===== config.mk =====
export PLATFORM = ihp-sg13g2
export DESIGN_NAME = ram_arbiter_flat
export DESIGN_NICKNAME = d
export VERILOG_FILES = /design/src/rtl/cpu_types_pkg.sv /design/src/rtl/ram_arbiter_if.sv /design/src/rtl/ram_arbiter_rr_select.sv /design/src/rtl/ram_arbiter.sv /design/src/flat_wrapper.sv
export SDC_FILE = /design/constraint.sdc
export NUM_CORES = 1
export LEC_CHECK = 0
export ABC_AREA = 1
export BUFFER_PORTS_ARGS = -buffer_cell sg13g2_buf_1
export CORE_MARGIN = 35
export CORE_UTILIZATION = 27
export CTS_CLUSTER_SIZE = 4
export DETAILED_ROUTE_END_ITERATION = 16
export GPL_TIMING_DRIVEN = 0
export PLACE_DENSITY = 0.8
export SYNTH_ARGS = -nofsm -noshare
export SYNTH_HDL_FRONTEND = slang
export SYNTH_SLANG_ARGS = --single-unit

===== constraint.sdc =====
create_clock -name CLK -period 1 [get_ports CLK]
set_input_delay 0.15 -clock CLK [delete_from_list [all_inputs] [get_ports CLK]]
set_output_delay 0.15 -clock CLK [all_outputs]
set_load 0.1 [all_outputs]

===== src/rtl/cpu_types_pkg.sv =====
// Shared types for the RAM arbiter: data word, RAM handshake state and arbiter FSM state.
package cpu_types_pkg;

    typedef logic [31:0] word_t;

    typedef enum logic [1:0] {
        FREE   = 2'd0,
        BUSY   = 2'd1,
        ACCESS = 2'd2,
        ERROR  = 2'd3
    } ramstate_t;

    typedef enum logic {
        IDLE  = 1'b0,
        GRANT = 1'b1
    } arb_state_t;

    // Index width that stays legal for a single requester.
    function automatic int idx_w(input int n);
        return (n > 1) ? $clog2(n) : 1;
    endfunction

endpackage


===== src/rtl/ram_arbiter_if.sv =====
// Requester-side and RAM-side bus of the arbiter; slave = arbiter, master = environment.
interface ram_arbiter_if
    import cpu_types_pkg::*;
#(
    parameter int NREQ = 4
);
    localparam int IW = idx_w(NREQ);

    logic [NREQ-1:0]        req_ren;
    logic [NREQ-1:0]        req_wen;
    word_t [NREQ-1:0]       req_addr;
    word_t [NREQ-1:0]       req_store;
    logic [NREQ-1:0]        req_wait;
    word_t                  req_load;

    logic                   ramREN;
    logic                   ramWEN;
    word_t                  ramaddr;
    word_t                  ramstore;
    word_t                  ramload;
    ramstate_t              ramstate;

    logic [IW-1:0]          owner;
    logic                   busy;
    logic                   err;

    modport slave (
        input  req_ren, req_wen, req_addr, req_store, ramload, ramstate,
        output req_wait, req_load, ramREN, ramWEN, ramaddr, ramstore, owner, busy, err
    );

    modport master (
        output req_ren, req_wen, req_addr, req_store, ramload, ramstate,
        input  req_wait, req_load, ramREN, ramWEN, ramaddr, ramstore, owner, busy, err
    );

endinterface


===== src/rtl/ram_arbiter_rr_select.sv =====
// Combinational round-robin pick: first requester at or after ptr, wrapping modulo N.
module rr_select #(
    parameter int N  = 4,
    parameter int IW = 2
) (
    input  logic [N-1:0]  req,
    input  logic [IW-1:0] ptr,
    output logic          vld,
    output logic [IW-1:0] idx
);
    int j;

    // Scan from the far end so the candidate nearest ptr is the last one written.
    always_comb begin
        vld = 1'b0;
        idx = '0;
        j   = 0;
        for (int k = N - 1; k >= 0; k--) begin
            j = int'(ptr) + k;
            if (j >= N) j = j - N;
            if (req[j[IW-1:0]]) begin
                vld = 1'b1;
                idx = IW'(j);
            end
        end
    end

endmodule


===== src/rtl/ram_arbiter.sv =====
// Round-robin arbiter sharing one RAM port among NREQ cache requesters.
// Define RAM_ARB_TIMEOUT_EN to abort a grant stalled for TIMEOUT cycles; err is registered (pulses the cycle after the abort).
module ram_arbiter
    import cpu_types_pkg::*;
#(
    parameter int NREQ    = 4,
    parameter int TIMEOUT = 64
) (
    input  logic                CLK,
    input  logic                RST,
    ram_arbiter_if.slave        bus
);
    localparam int IW = idx_w(NREQ);

    if (TIMEOUT < 2) begin : g_timeout_chk
        $error("ram_arbiter: TIMEOUT must be at least 2");
    end

    arb_state_t        state;
    logic [IW-1:0]     owner_q;
    logic [IW-1:0]     rr_ptr;
    logic [IW-1:0]     next_ptr;
    logic [IW-1:0]     sel_idx;
    logic              sel_vld;
    logic              busy_q;
    logic              err_q;
    logic [NREQ-1:0]   any_req;
    logic              own_ren, own_wen, own_req;
    logic              done, abort, leave, tmo;
    logic              ram_ren, ram_wen;
    logic [NREQ-1:0]   wait_v;

    assign any_req = bus.req_ren | bus.req_wen;

    rr_select #(.N(NREQ), .IW(IW)) u_sel (
        .req (any_req),
        .ptr (rr_ptr),
        .vld (sel_vld),
        .idx (sel_idx)
    );

    assign own_ren  = bus.req_ren[owner_q];
    assign own_wen  = bus.req_wen[owner_q];
    assign own_req  = own_ren | own_wen;
    assign done     = own_req && (bus.ramstate == ACCESS);
    assign abort    = own_req && !done && ((bus.ramstate == ERROR) || tmo);
    assign leave    = !own_req || done || abort;
    assign next_ptr = (owner_q == IW'(NREQ - 1)) ? '0 : owner_q + 1'b1;

`ifdef RAM_ARB_TIMEOUT_EN
    localparam int TW = idx_w(TIMEOUT);
    logic [TW-1:0] tcnt;
    assign tmo = (tcnt == TW'(TIMEOUT - 1));
`else
    assign tmo = 1'b0;
`endif

    always_ff @(posedge CLK) begin
        if (RST) begin
            state   <= IDLE;
            owner_q <= '0;
            rr_ptr  <= '0;
            busy_q  <= 1'b0;
            err_q   <= 1'b0;
`ifdef RAM_ARB_TIMEOUT_EN
            tcnt    <= '0;
`endif
        end else begin
            err_q <= 1'b0;
            case (state)
                IDLE: begin
                    if (sel_vld) begin
                        owner_q <= sel_idx;
                        state   <= GRANT;
                        busy_q  <= 1'b1;
`ifdef RAM_ARB_TIMEOUT_EN
                        tcnt    <= '0;
`endif
                    end
                end
                GRANT: begin
                    if (leave) begin
                        state  <= IDLE;
                        busy_q <= 1'b0;
                        rr_ptr <= next_ptr;
                        err_q  <= abort;
                    end
`ifdef RAM_ARB_TIMEOUT_EN
                    else begin
                        tcnt <= tcnt + 1'b1;
                    end
`endif
                end
                default: state <= IDLE;
            endcase
        end
    end

    // Enables and the completion strobe follow the owner's live request and RAM state.
    always_comb begin
        ram_ren = 1'b0;
        ram_wen = 1'b0;
        wait_v  = '1;
        if (state == GRANT && own_req) begin
            ram_wen = own_wen;
            ram_ren = own_ren & ~own_wen;
            if (done) wait_v[owner_q] = 1'b0;
        end
    end

    assign bus.ramREN   = ram_ren;
    assign bus.ramWEN   = ram_wen;
    assign bus.ramaddr  = bus.req_addr[owner_q];
    assign bus.ramstore = bus.req_store[owner_q];
    assign bus.req_wait = wait_v;
    assign bus.req_load = bus.ramload;
    assign bus.owner    = owner_q;
    assign bus.busy     = busy_q;
    assign bus.err      = err_q;

endmodule


===== src/flat_wrapper.sv =====
// flat-port wrapper written by rule: the top's interface ports become plain ports
module ram_arbiter_flat import cpu_types_pkg::*;
#(
    parameter int NREQ    = 4,
    parameter int TIMEOUT = 64
)
  (CLK, RST, bus_req_ren, bus_req_wen, bus_req_addr, bus_req_store, bus_ramload, bus_ramstate, bus_req_wait, bus_req_load, bus_ramREN, bus_ramWEN, bus_ramaddr, bus_ramstore, bus_owner, bus_busy, bus_err);
  ram_arbiter_if #(.NREQ(NREQ)) bus_i ();
  input  logic CLK;
  input  logic RST;
  input wire logic [$bits(bus_i.req_ren)-1:0] bus_req_ren;
  input wire logic [$bits(bus_i.req_wen)-1:0] bus_req_wen;
  input wire logic [$bits(bus_i.req_addr)-1:0] bus_req_addr;
  input wire logic [$bits(bus_i.req_store)-1:0] bus_req_store;
  input wire logic [$bits(bus_i.ramload)-1:0] bus_ramload;
  input wire logic [$bits(bus_i.ramstate)-1:0] bus_ramstate;
  output wire logic [$bits(bus_i.req_wait)-1:0] bus_req_wait;
  output wire logic [$bits(bus_i.req_load)-1:0] bus_req_load;
  output wire logic [$bits(bus_i.ramREN)-1:0] bus_ramREN;
  output wire logic [$bits(bus_i.ramWEN)-1:0] bus_ramWEN;
  output wire logic [$bits(bus_i.ramaddr)-1:0] bus_ramaddr;
  output wire logic [$bits(bus_i.ramstore)-1:0] bus_ramstore;
  output wire logic [$bits(bus_i.owner)-1:0] bus_owner;
  output wire logic [$bits(bus_i.busy)-1:0] bus_busy;
  output wire logic [$bits(bus_i.err)-1:0] bus_err;
  assign bus_i.req_ren = bus_req_ren;
  assign bus_i.req_wen = bus_req_wen;
  assign bus_i.req_addr = bus_req_addr;
  assign bus_i.req_store = bus_req_store;
  assign bus_i.ramload = bus_ramload;
  assign bus_i.ramstate = bus_ramstate;
  assign bus_req_wait = bus_i.req_wait;
  assign bus_req_load = bus_i.req_load;
  assign bus_ramREN = bus_i.ramREN;
  assign bus_ramWEN = bus_i.ramWEN;
  assign bus_ramaddr = bus_i.ramaddr;
  assign bus_ramstore = bus_i.ramstore;
  assign bus_owner = bus_i.owner;
  assign bus_busy = bus_i.busy;
  assign bus_err = bus_i.err;
  ram_arbiter #(.NREQ(NREQ), .TIMEOUT(TIMEOUT)) u_core (.CLK(CLK), .RST(RST), .bus(bus_i));
endmodule

==> summary.txt, run 1 <==
TritonCTS clock tree -> done
CTS root buf -> buf_4
Clock transition at path regs -> 0.04 ns
Total power -> 0.00781 W
First-pass GRT wire length -> 49100 um
Synth cell count leaders -> 130 x a22oi_1, 92 x nand2_1, 57 x buf_1
Well Taps -> 0
Failing checks -> setup timing
Slowest cell on crit path -> dfrbpq_2
Vias in the first global route -> 4751
Pins over their fanout limit -> 0
Post-synthesis simple-gate area fraction -> 0.293
Final Skew -> 0.00386 ns
P_leak -> 299 nW
Initial Util -> 0.279
# hold bufs at CTS -> 0
# IOs -> 406
Syn avg cell area -> 9.74 um^2
Die X-Extent -> 183 um
Pwr Density -> 777 nW/um^2
Placer Congestion -> 0.708
Worst endpoint data arrival time -> 1.26 ns
CP max stage delay -> 0.21 ns
DRC Markers -> 0
Number of fillers in the final layout -> 466
Share of cells above drive strength 1 -> 0.314
Chip Area, Yosys -> 3440 um^2
Nets -> 1107
Max IR drop VDD -> 24400 uV
Status -> finished, violations left
FP Rows -> 29
Syn-to-layout area delta -> 192%
Drt wl/cell -> 47.8 um
Crit Path Class -> reg -> out
Largest net degree at the start of global routing -> 9
WL final -> 38500 um
Setup violators final -> 76
Switching part of the total -> 0.553
Cell count after synthesis -> 354
Vias/cell -> 6.45
Fin crit share -> 1.41
Gr ovfl total -> 0
Worst slew margin -> 0.804
Worst Setup Slack post-DPL -> -0.846 ns
Critical path capture point type -> output pin
Power share of the clock group -> 0.025
H-Tree Depth -> 1
Cell Area, Synth -> 3450 um^2
Post-synthesis register bit count -> 7
Detail Route Antenna Nets -> 0
Post-synth top area share -> 0.410
Sequential cell area fraction in the yosys report -> 0.0996
Area leader, netlist -> a22oi_1
Hpwl dp -> 29600 um
Die Ht -> 183 um
ANT cells -> 0
Port buffer count -> 373
Initial drt markers -> 554
Skew-Pair Late Insertion Delay -> 0.17 ns
Clock Sinks -> 7
Synth Warn # -> 1
Max-cap violations -> 0
Ys flop type -> dfrbpq_1
Initial antenna violation count -> 0
Min cycle time layout -> 1.41 ns
GRT Total Usage -> 0.141
Sequential Power Share -> 0.057
Crit-path max FO -> 5
Top cells by area, synth -> a22oi_1 41%, nand2_1 19%, buf_1 12%
Largest family of logic cells by synthesized area -> compound AO/OA/AOI/OAI gates
RSZ-0062 raised after global routing -> true
Yosys cell types -> 25
Reg2reg path depth -> 11
Hold Path Depth -> 2
Pre-antenna DRT Iters -> 5
Complex-gate fraction of the synthesized area -> 0.440
Total number of vias -> 5196
Net Switching -> 0.00432 W
Setup slack after layout -> -0.412 ns
Least-Margin Pin Slew -> 0.491 ns
Core Region -> 12400 um^2
DIE AREA -> 33500 um^2
Worst min path class -> in -> reg
Num CTS Buffers -> 3
Xor/xnor share of the synthesized area -> 0.00843
Fmax -> 708 MHz
CP Cell Sequence -> buf_1 -> nand2_2 -> inv_4 -> a22oi_1 -> and2_2 -> buf_2 -> a21oi_2 -> nand3_1 -> buf_8
Post-synthesis mux area share -> 0
Final Util -> 0.813
Maximum root-to-sink buffer count -> 2
WP data required -> 0.85 ns
Slew Limit Fails -> 0
Internal cell power -> 0.00349 W
Critical Path Start Type -> flop
Hold Violations, Final -> 0
Top-count cell post-synth -> a22oi_1
Combinational Power Share -> 0.919
cells by family (layout without fill, tap and decap cells):
| kind of cell | Yosys count | in the layout |
|---|---|---|
| buf+inv | 73 | 519 |
| flops | 7 | 7 |
| other cells | 1 | 7 |
| compound gates | 141 | 141 |
| xor+xnor | 2 | 2 |
| simple gates | 130 | 130 |
stage by stage:
stage          hold WS (ns)  cells  area, um^2  TNS, ns
3_3_place_gp          0.295    733        6500   -26.59
4_1_cts               0.125    796        9650   -22.69
6_report              0.157    806       10100   -23.88
3_5_place_dp          0.305    761        6700   -48.16
5_1_grt               0.169    806       10100   -28.29
2_1_floorplan         0.203    360        3790   -17.56
sequential cells by signal (all words and copies together), names as in the netlist:
register	count
u_core.bus.busy	1
u_core.bus.err	1
u_core.bus.owner	2
u_core.rr_ptr	2
u_core.state	1
per-layer routing:
| layer | routed length (um) | vias to the layer above | track usage |
|---|---|---|---|
| Metal5 | 165 | - | 0 |
| Metal4 | 3800 | 15 | 0.0167 |
| Metal3 | 16500 | 467 | 0.211 |
| Metal2 | 18100 | 2517 | 0.351 |
| Metal1 | - | 2197 | - |
layout by cell type (no fill, tap or decap):
cell,n
nor2b_2,2
tiehi,7
and2_1,1
nor2_2,13
nand2b_1,1
and2_2,1
buf_8,83
buf_16,41
xor2_1,1
nand2_2,79
a22oi_1,130
xnor2_1,1
inv_2,3
nor2_1,7
inv_1,8
buf_1,363
inv_4,2
o21ai_1,5
nand2_1,14
a21oi_2,4
dfrbpq_1,4
buf_2,13
a21oi_1,2
buf_4,6
nand4_1,1
nor3_2,3
nand3_1,8
dfrbpq_2,3
power groups by stage:
stage	combinational [W]	clock [W]	sequential [W]
3_3_place_gp	0.00445	0	0.000450
6_report	0.00717	0.000193	0.000443
5_1_grt	0.00736	0.000206	0.000446
4_1_cts	0.00679	0.000194	0.000441
3_5_place_dp	0.00459	0	0.000452
2_1_floorplan	0.00348	0	0.000505
cell type report:
class	instances	area, um^2	share of cell area
timing repair buffer	446	5440	0.542
multi-input combinational	273	2910	0.289
buffer	57	1170	0.116
sequential	7	348	0.0347
inverter	12	81.6	0.00812
tie	7	50.8	0.00506
clock buffer	3	43.5	0.00433
clock inverter	1	5.44	0.000542
final timing paths:
check / from / end / slack, ns
setup / recovery: u_core.bus.owner[1] / bus_req_wait[1] / -0.41
hold / removal: RST / u_core.bus.owner[0] / 0.16
setup reg to reg: u_core.bus.owner[1] / u_core.rr_ptr[0] / -0.23
hold reg to reg: u_core.bus.busy / u_core.bus.busy / 0.35
critical path, delay by kind of cell, from the launching register on:
family / cells / cell delay (ns)
buffers and inverters: 4 / 0.36
AND/OR/NAND/NOR: 3 / 0.36
flip-flops: 1 / 0.21
AO/OA/AOI/OAI: 2 / 0.16
repair_timing:
action,4_1_cts,5_1_grt
pin swaps,64,59
setup buffers,31,22
endpoints found under the hold margin,0,0
resized for setup,356,50
endpoints found under the setup margin,76,77
Note: power is estimated with default switching activity, not from simulation.
==> inputs of run 2 (changes only) <==
--- a/config.mk
+++ b/config.mk
@@ -8,11 +8,11 @@
 export ABC_AREA = 1
 export BUFFER_PORTS_ARGS = -buffer_cell sg13g2_buf_1
 export CORE_MARGIN = 35
-export CORE_UTILIZATION = 27
+export CORE_UTILIZATION = 32
 export CTS_CLUSTER_SIZE = 4
 export DETAILED_ROUTE_END_ITERATION = 16
 export GPL_TIMING_DRIVEN = 0
-export PLACE_DENSITY = 0.8
+export PLACE_DENSITY = 0.89
 export SYNTH_ARGS = -nofsm -noshare
 export SYNTH_HDL_FRONTEND = slang
 export SYNTH_SLANG_ARGS = --single-unit
==> constraint.sdc (replaced) <==
create_clock -name CLK -period 1.85 [get_ports CLK]
set_input_delay 0.2775 -clock CLK [delete_from_list [all_inputs] [get_ports CLK]]
set_output_delay 0.2775 -clock CLK [all_outputs]
set_load 0.1 [all_outputs]
==> run 2 against run 1 <==
Against the previous run:
- the run now ends clean
- clock skew is 0.0029 ns lower
- worst setup slack better by 0.48 ns
- combinational power is 64% lower
- critical path type unchanged
- largest power group unchanged
==> summary.txt, run 2 (same netlist as run 1, synthesis figures left out) <==
Status -> finished clean
Least-Margin Pin Slew -> 0.496 ns
Metal4 Use GR -> 0.0159
Max-cap violations -> 0
Critical path capture point type -> output pin
WP data required -> 1.57 ns
Placer Congestion -> 0.748
Drt wl/cell -> 43.8 um
Slew Limit Fails -> 0
CTS root buf -> buf_4
Worst slew margin -> 0.802
First-pass GRT wire length -> 43400 um
Worst min path class -> in -> reg
Hold Violations, Final -> 0
Hold_sp -> RST
Core Region -> 10200 um^2
Vias in the first global route -> 4305
Metal2 Use GR -> 0.325
Fin crit share -> 0.962
Initial antenna violation count -> 0
Largest net degree at the start of global routing -> 9
Min Hold Slack -> 0.264 ns
Die X-Extent -> 174 um
Syn-to-layout area delta -> 95.1%
# hold bufs at CTS -> 0
R2R Setup Slk -> 0.73 ns
Pre-antenna DRT Iters -> 5
Reg2reg end -> u_core.rr_ptr[1]
Sum Neg Setup Slack -> 0 ns
Well Taps -> 0
Pwr Density -> 430 nW/um^2
Worst endpoint data arrival time -> 1.50 ns
DIE AREA -> 30200 um^2
Metal3 Track Usage GR -> 0.220
Post-CTS setup buffer count -> 0
Initial Util -> 0.338
Hold Path Depth -> 2
Die Ht -> 174 um
Max IR drop VDD -> 12300 uV
Total power -> 0.00289 W
Hpwl dp -> 30300 um
Num CTS Buffers -> 3
Hold Path Sink -> u_core.bus.owner[0]
Clock Sinks -> 7
Worst Setup Slack post-DPL -> -0.0168 ns
FP Rows -> 26
WL final -> 33500 um
Crit Path Class -> reg -> out
Setup slack after layout -> 0.0695 ns
Port buffer count -> 373
Maximum root-to-sink buffer count -> 2
Share of cells above drive strength 1 -> 0.116
Reg2reg path depth -> 9
ANT cells -> 0
P_leak -> 255 nW
Total number of vias -> 4873
Crit Reg-Reg Startpoint -> u_core.bus.owner[0]
Pins over their fanout limit -> 0
Min cycle time layout -> 1.78 ns
Final Skew -> 0.000944 ns
# IOs -> 406
Clock transition at path regs -> 0.03 ns
TritonCTS clock tree -> done
Initial drt markers -> 537
Critical Path Start Type -> flop
Detail Route Antenna Nets -> 0
GRT Total Usage -> 0.138
DRC Markers -> 0
Commonest non-fill, non-tap cell in the layout -> buf_1
Setup violators final -> 0
H-Tree Depth -> 1
GRT Max-Usage Layer -> Metal2
Crit-path max FO -> 8
Placed cells -> 761
Vias/cell -> 6.37
Gr ovfl total -> 0
Commonest cells after routing, fill and taps aside -> 391 x buf_1, 130 x a22oi_1, 92 x nand2_1
Skew-Pair Late Insertion Delay -> 0.16 ns
Finished Layout Cells -> 765
Fmax -> 562 MHz
Nets -> 1066
[run 2: cell count changes in the layout (fill, tap and decap cells not counted), sizes merged]
cell and change:
buf -41
[run 2: how the worst max path moves through the flow]
stage                                    from  depth (start not counted)          endpoint
final                     u_core.bus.owner[0]                          8  bus_ramstore[22]
after global routing      u_core.bus.owner[0]                          8  bus_ramstore[22]
after global placement    u_core.bus.owner[0]                          6    bus_ramaddr[9]
after CTS                 u_core.bus.owner[0]                          9  bus_ramstore[21]
after detailed placement  u_core.bus.owner[1]                          9   bus_ramaddr[11]
after floorplan           u_core.bus.owner[0]                          8   bus_req_wait[0]
[run 2: timing repair]
item	4_1_cts	5_1_grt
endpoints found under the setup margin	50	53
pin swaps	0	0
gates resized for setup	59	34
[run 2: worst max-delay path: stages, from the launching register on]
cell,delay [ns]
dfrbpq_2,0.22
nor2_2,0.11
buf_1,0.12
buf_2,0.15
buf_1,0.13
buf_1,0.18
a22oi_1,0.13
nand2_1,0.10
buf_4,0.19
[run 2: through the flow]
stage | util | instance area (um^2)
finish | 0.660 | 6720
global route | 0.660 | 6720
CTS | 0.647 | 6600
detailed placement | 0.629 | 6410
global placement | 0.609 | 6210
floorplan | - | 3500
[run 2: cell type report]
class,count,area [um^2]
Sequential cell,7,347
Timing Repair Buffer,401,3170
Clock inverter,1,5.44
Buffer,61,464
Inverter,12,74.4
Multi-Input combinational cell,273,2570
Fill cell,579,3470
Tie cell,7,50.8
Clock buffer,3,43.5
[run 2: routing by layer]
metal	up-vias	wire length [um]
Metal1	2097	-
Metal5	-	186
Metal2	2321	14800
Metal4	17	3310
Metal3	438	15200
[run 2: report_power, final]
part           switching (W)  internal, W
clock              0.0000363    0.0000608
combinational        0.00198     0.000572
sequential         0.0000148     0.000227
==> inputs of run 3 (changes only) <==
--- a/config.mk
+++ b/config.mk
@@ -6,12 +6,12 @@
 export NUM_CORES = 1
 export LEC_CHECK = 0
 export ABC_AREA = 1
+export ABC_CLOCK_PERIOD_IN_PS = 1850
 export BUFFER_PORTS_ARGS = -buffer_cell sg13g2_buf_1
 export CORE_MARGIN = 35
 export CORE_UTILIZATION = 32
 export CTS_CLUSTER_SIZE = 4
 export DETAILED_ROUTE_END_ITERATION = 16
-export GPL_TIMING_DRIVEN = 0
 export PLACE_DENSITY = 0.89
 export SYNTH_ARGS = -nofsm -noshare
 export SYNTH_HDL_FRONTEND = slang
==> run 3 against run 2 <==
Against the previous run:
- total power fell by 0.75%
- worst setup slack better by 0.063 ns
- via count fell by 11%
- clock skew grew 0.0024 ns
- cell count down 10%
- combinational power about the same
- largest power group unchanged
- global-route usage is 1.9 points lower
- maximum frequency grew 3.7%
- flip-flop and latch count unchanged
- core utilization shrank 2.2 points
- design area decreased by 3.3%
==> summary.txt, run 3 (same netlist as run 1, synthesis figures left out) <==
Clock transition at path regs -> 0.04 ns
Min cycle time layout -> 1.72 ns
Sum Neg Setup Slack -> 0 ns
Least-Margin Pin Slew -> 0.450 ns
# IOs -> 406
Die Ht -> 174 um
H-Tree Depth -> 1
Fmax -> 582 MHz
GRT Total Usage -> 0.119
Die X-Extent -> 174 um
Crit-path max FO -> 8
CTS-repair resized insts -> 0
Fin crit share -> 0.928
Worst min path class -> in -> reg
Worst endpoint data arrival time -> 1.44 ns
Num CTS Buffers -> 3
Hold_sp -> RST
Setup slack after layout -> 0.132 ns
DIE AREA -> 30200 um^2
Switching part of the total -> 0.653
Commonest non-fill, non-tap cell in the layout -> buf_1
Hpwl dp -> 26500 um
Initial drt markers -> 585
Max IR drop VDD -> 6670 uV
Detail Route Antenna Nets -> 0
Share of cells above drive strength 1 -> 0.134
P_leak -> 285 nW
Setup violators final -> 0
Critical Path Start -> u_core.bus.owner[0]
Pins over their fanout limit -> 0
Total number of vias -> 4313
Clock Sinks -> 7
Post-CTS setup buffer count -> 0
Critical path capture point type -> output pin
RSZ-0062 raised after global routing -> false
DRC Markers -> 0
Syn-to-layout area delta -> 88.5%
Final Skew -> 0.00338 ns
Combinational Power Share -> 0.880
Status -> finished clean
Vias in the first global route -> 3974
Max-cap violations -> 0
Vias/cell -> 6.28
Drt wl/cell -> 41.3 um
FP Rows -> 26
Net Switching -> 0.00188 W
Crit Reg-Reg Startpoint -> u_core.bus.owner[0]
Critical Path Start Type -> flop
Power share of the clock group -> 0.035
Skew-Pair Late Insertion Delay -> 0.16 ns
Hold Violations, Final -> 0
# hold bufs at CTS -> 0
Worst Setup Slack post-DPL -> 0.330 ns
ANT cells -> 0
Maximum root-to-sink buffer count -> 2
Slew Limit Fails -> 0
WL final -> 28400 um
Sequential Power Share -> 0.085
WP data required -> 1.57 ns
Gr ovfl total -> 0
Placer Congestion -> 0.672
Internal cell power -> 0.000994 W
Largest net degree at the start of global routing -> 9
Pre-antenna DRT Iters -> 5
CTS root buf -> buf_4
Well Taps -> 0
Worst slew margin -> 0.821
First-pass GRT wire length -> 38100 um
Initial Util -> 0.338
Nets -> 988
Pwr Density -> 442 nW/um^2
Crit Path Class -> reg -> out
TritonCTS clock tree -> done
Commonest cells after routing, fill and taps aside -> 310 x buf_1, 130 x a22oi_1, 92 x nand2_1
Core Region -> 10200 um^2
Initial antenna violation count -> 0
Port buffer count -> 341
## run 3: cell count changes in the layout (fill, tap and decap cells not counted)
| cell | delta |
|---|---|
| buf_2 | -17 |
| buf_1 | -81 |
| buf_8 | +25 |
| buf_4 | -5 |
## run 3: metrics by stage
stage	cell area [um^2]	hold slack, ns	total power (W)	instances	util
finish	6500	0.246	0.00287	687	0.638
global route	6500	0.252	0.00298	687	0.638
CTS	6500	0.245	0.00287	687	0.638
detailed placement	6450	0.324	0.00276	683	0.633
global placement	6450	0.327	0.00273	683	0.633
floorplan	3500	0.330	0.00204	360	-
## run 3: worst paths after layout
path / to / slack [ns] / depth (start not counted)
setup / recovery: bus_ramstore[2] / 0.13 / 8
setup reg to reg: u_core.rr_ptr[0] / 0.66 / 9
hold / removal: u_core.state / 0.25 / 2
hold reg to reg: u_core.bus.busy / 0.34 / 2
## run 3: metal layers
layer   track usage  wire, um  vias to the layer above
Metal4       0.0130      2110                       16
Metal5     0.000914       108                        -
Metal3        0.186     12800                      326
Metal2        0.288     13400                     2028
Metal1            -         -                     1943
## run 3: final cells by class
type	count	area, um^2
clock buffers	3	43.5
clock inverters	1	5.44
fillers	535	3690
inverters	12	74.4
multi-input cells	273	2570
flip-flops and latches	7	347
tie cells	7	50.8
repair buffers	384	3410
## run 3: power by group through the flow
stage / clock network (W) / logic [W] / registers [W]
floorplan: 0 / 0.00177 / 0.000272
global placement: 0 / 0.00248 / 0.000245
detailed placement: 0 / 0.00252 / 0.000246
CTS: 0.000103 / 0.00252 / 0.000244
global route: 0.000111 / 0.00262 / 0.000247
finish: 0.000101 / 0.00252 / 0.000244
## run 3: critical path, stage by stage (launching register included)
cell	delay, ns
dfrbpq_2	0.23
nand2_1	0.10
inv_1	0.15
buf_2	0.17
buf_1	0.12
buf_1	0.19
a22oi_1	0.10
nand2_1	0.08
buf_8	0.12
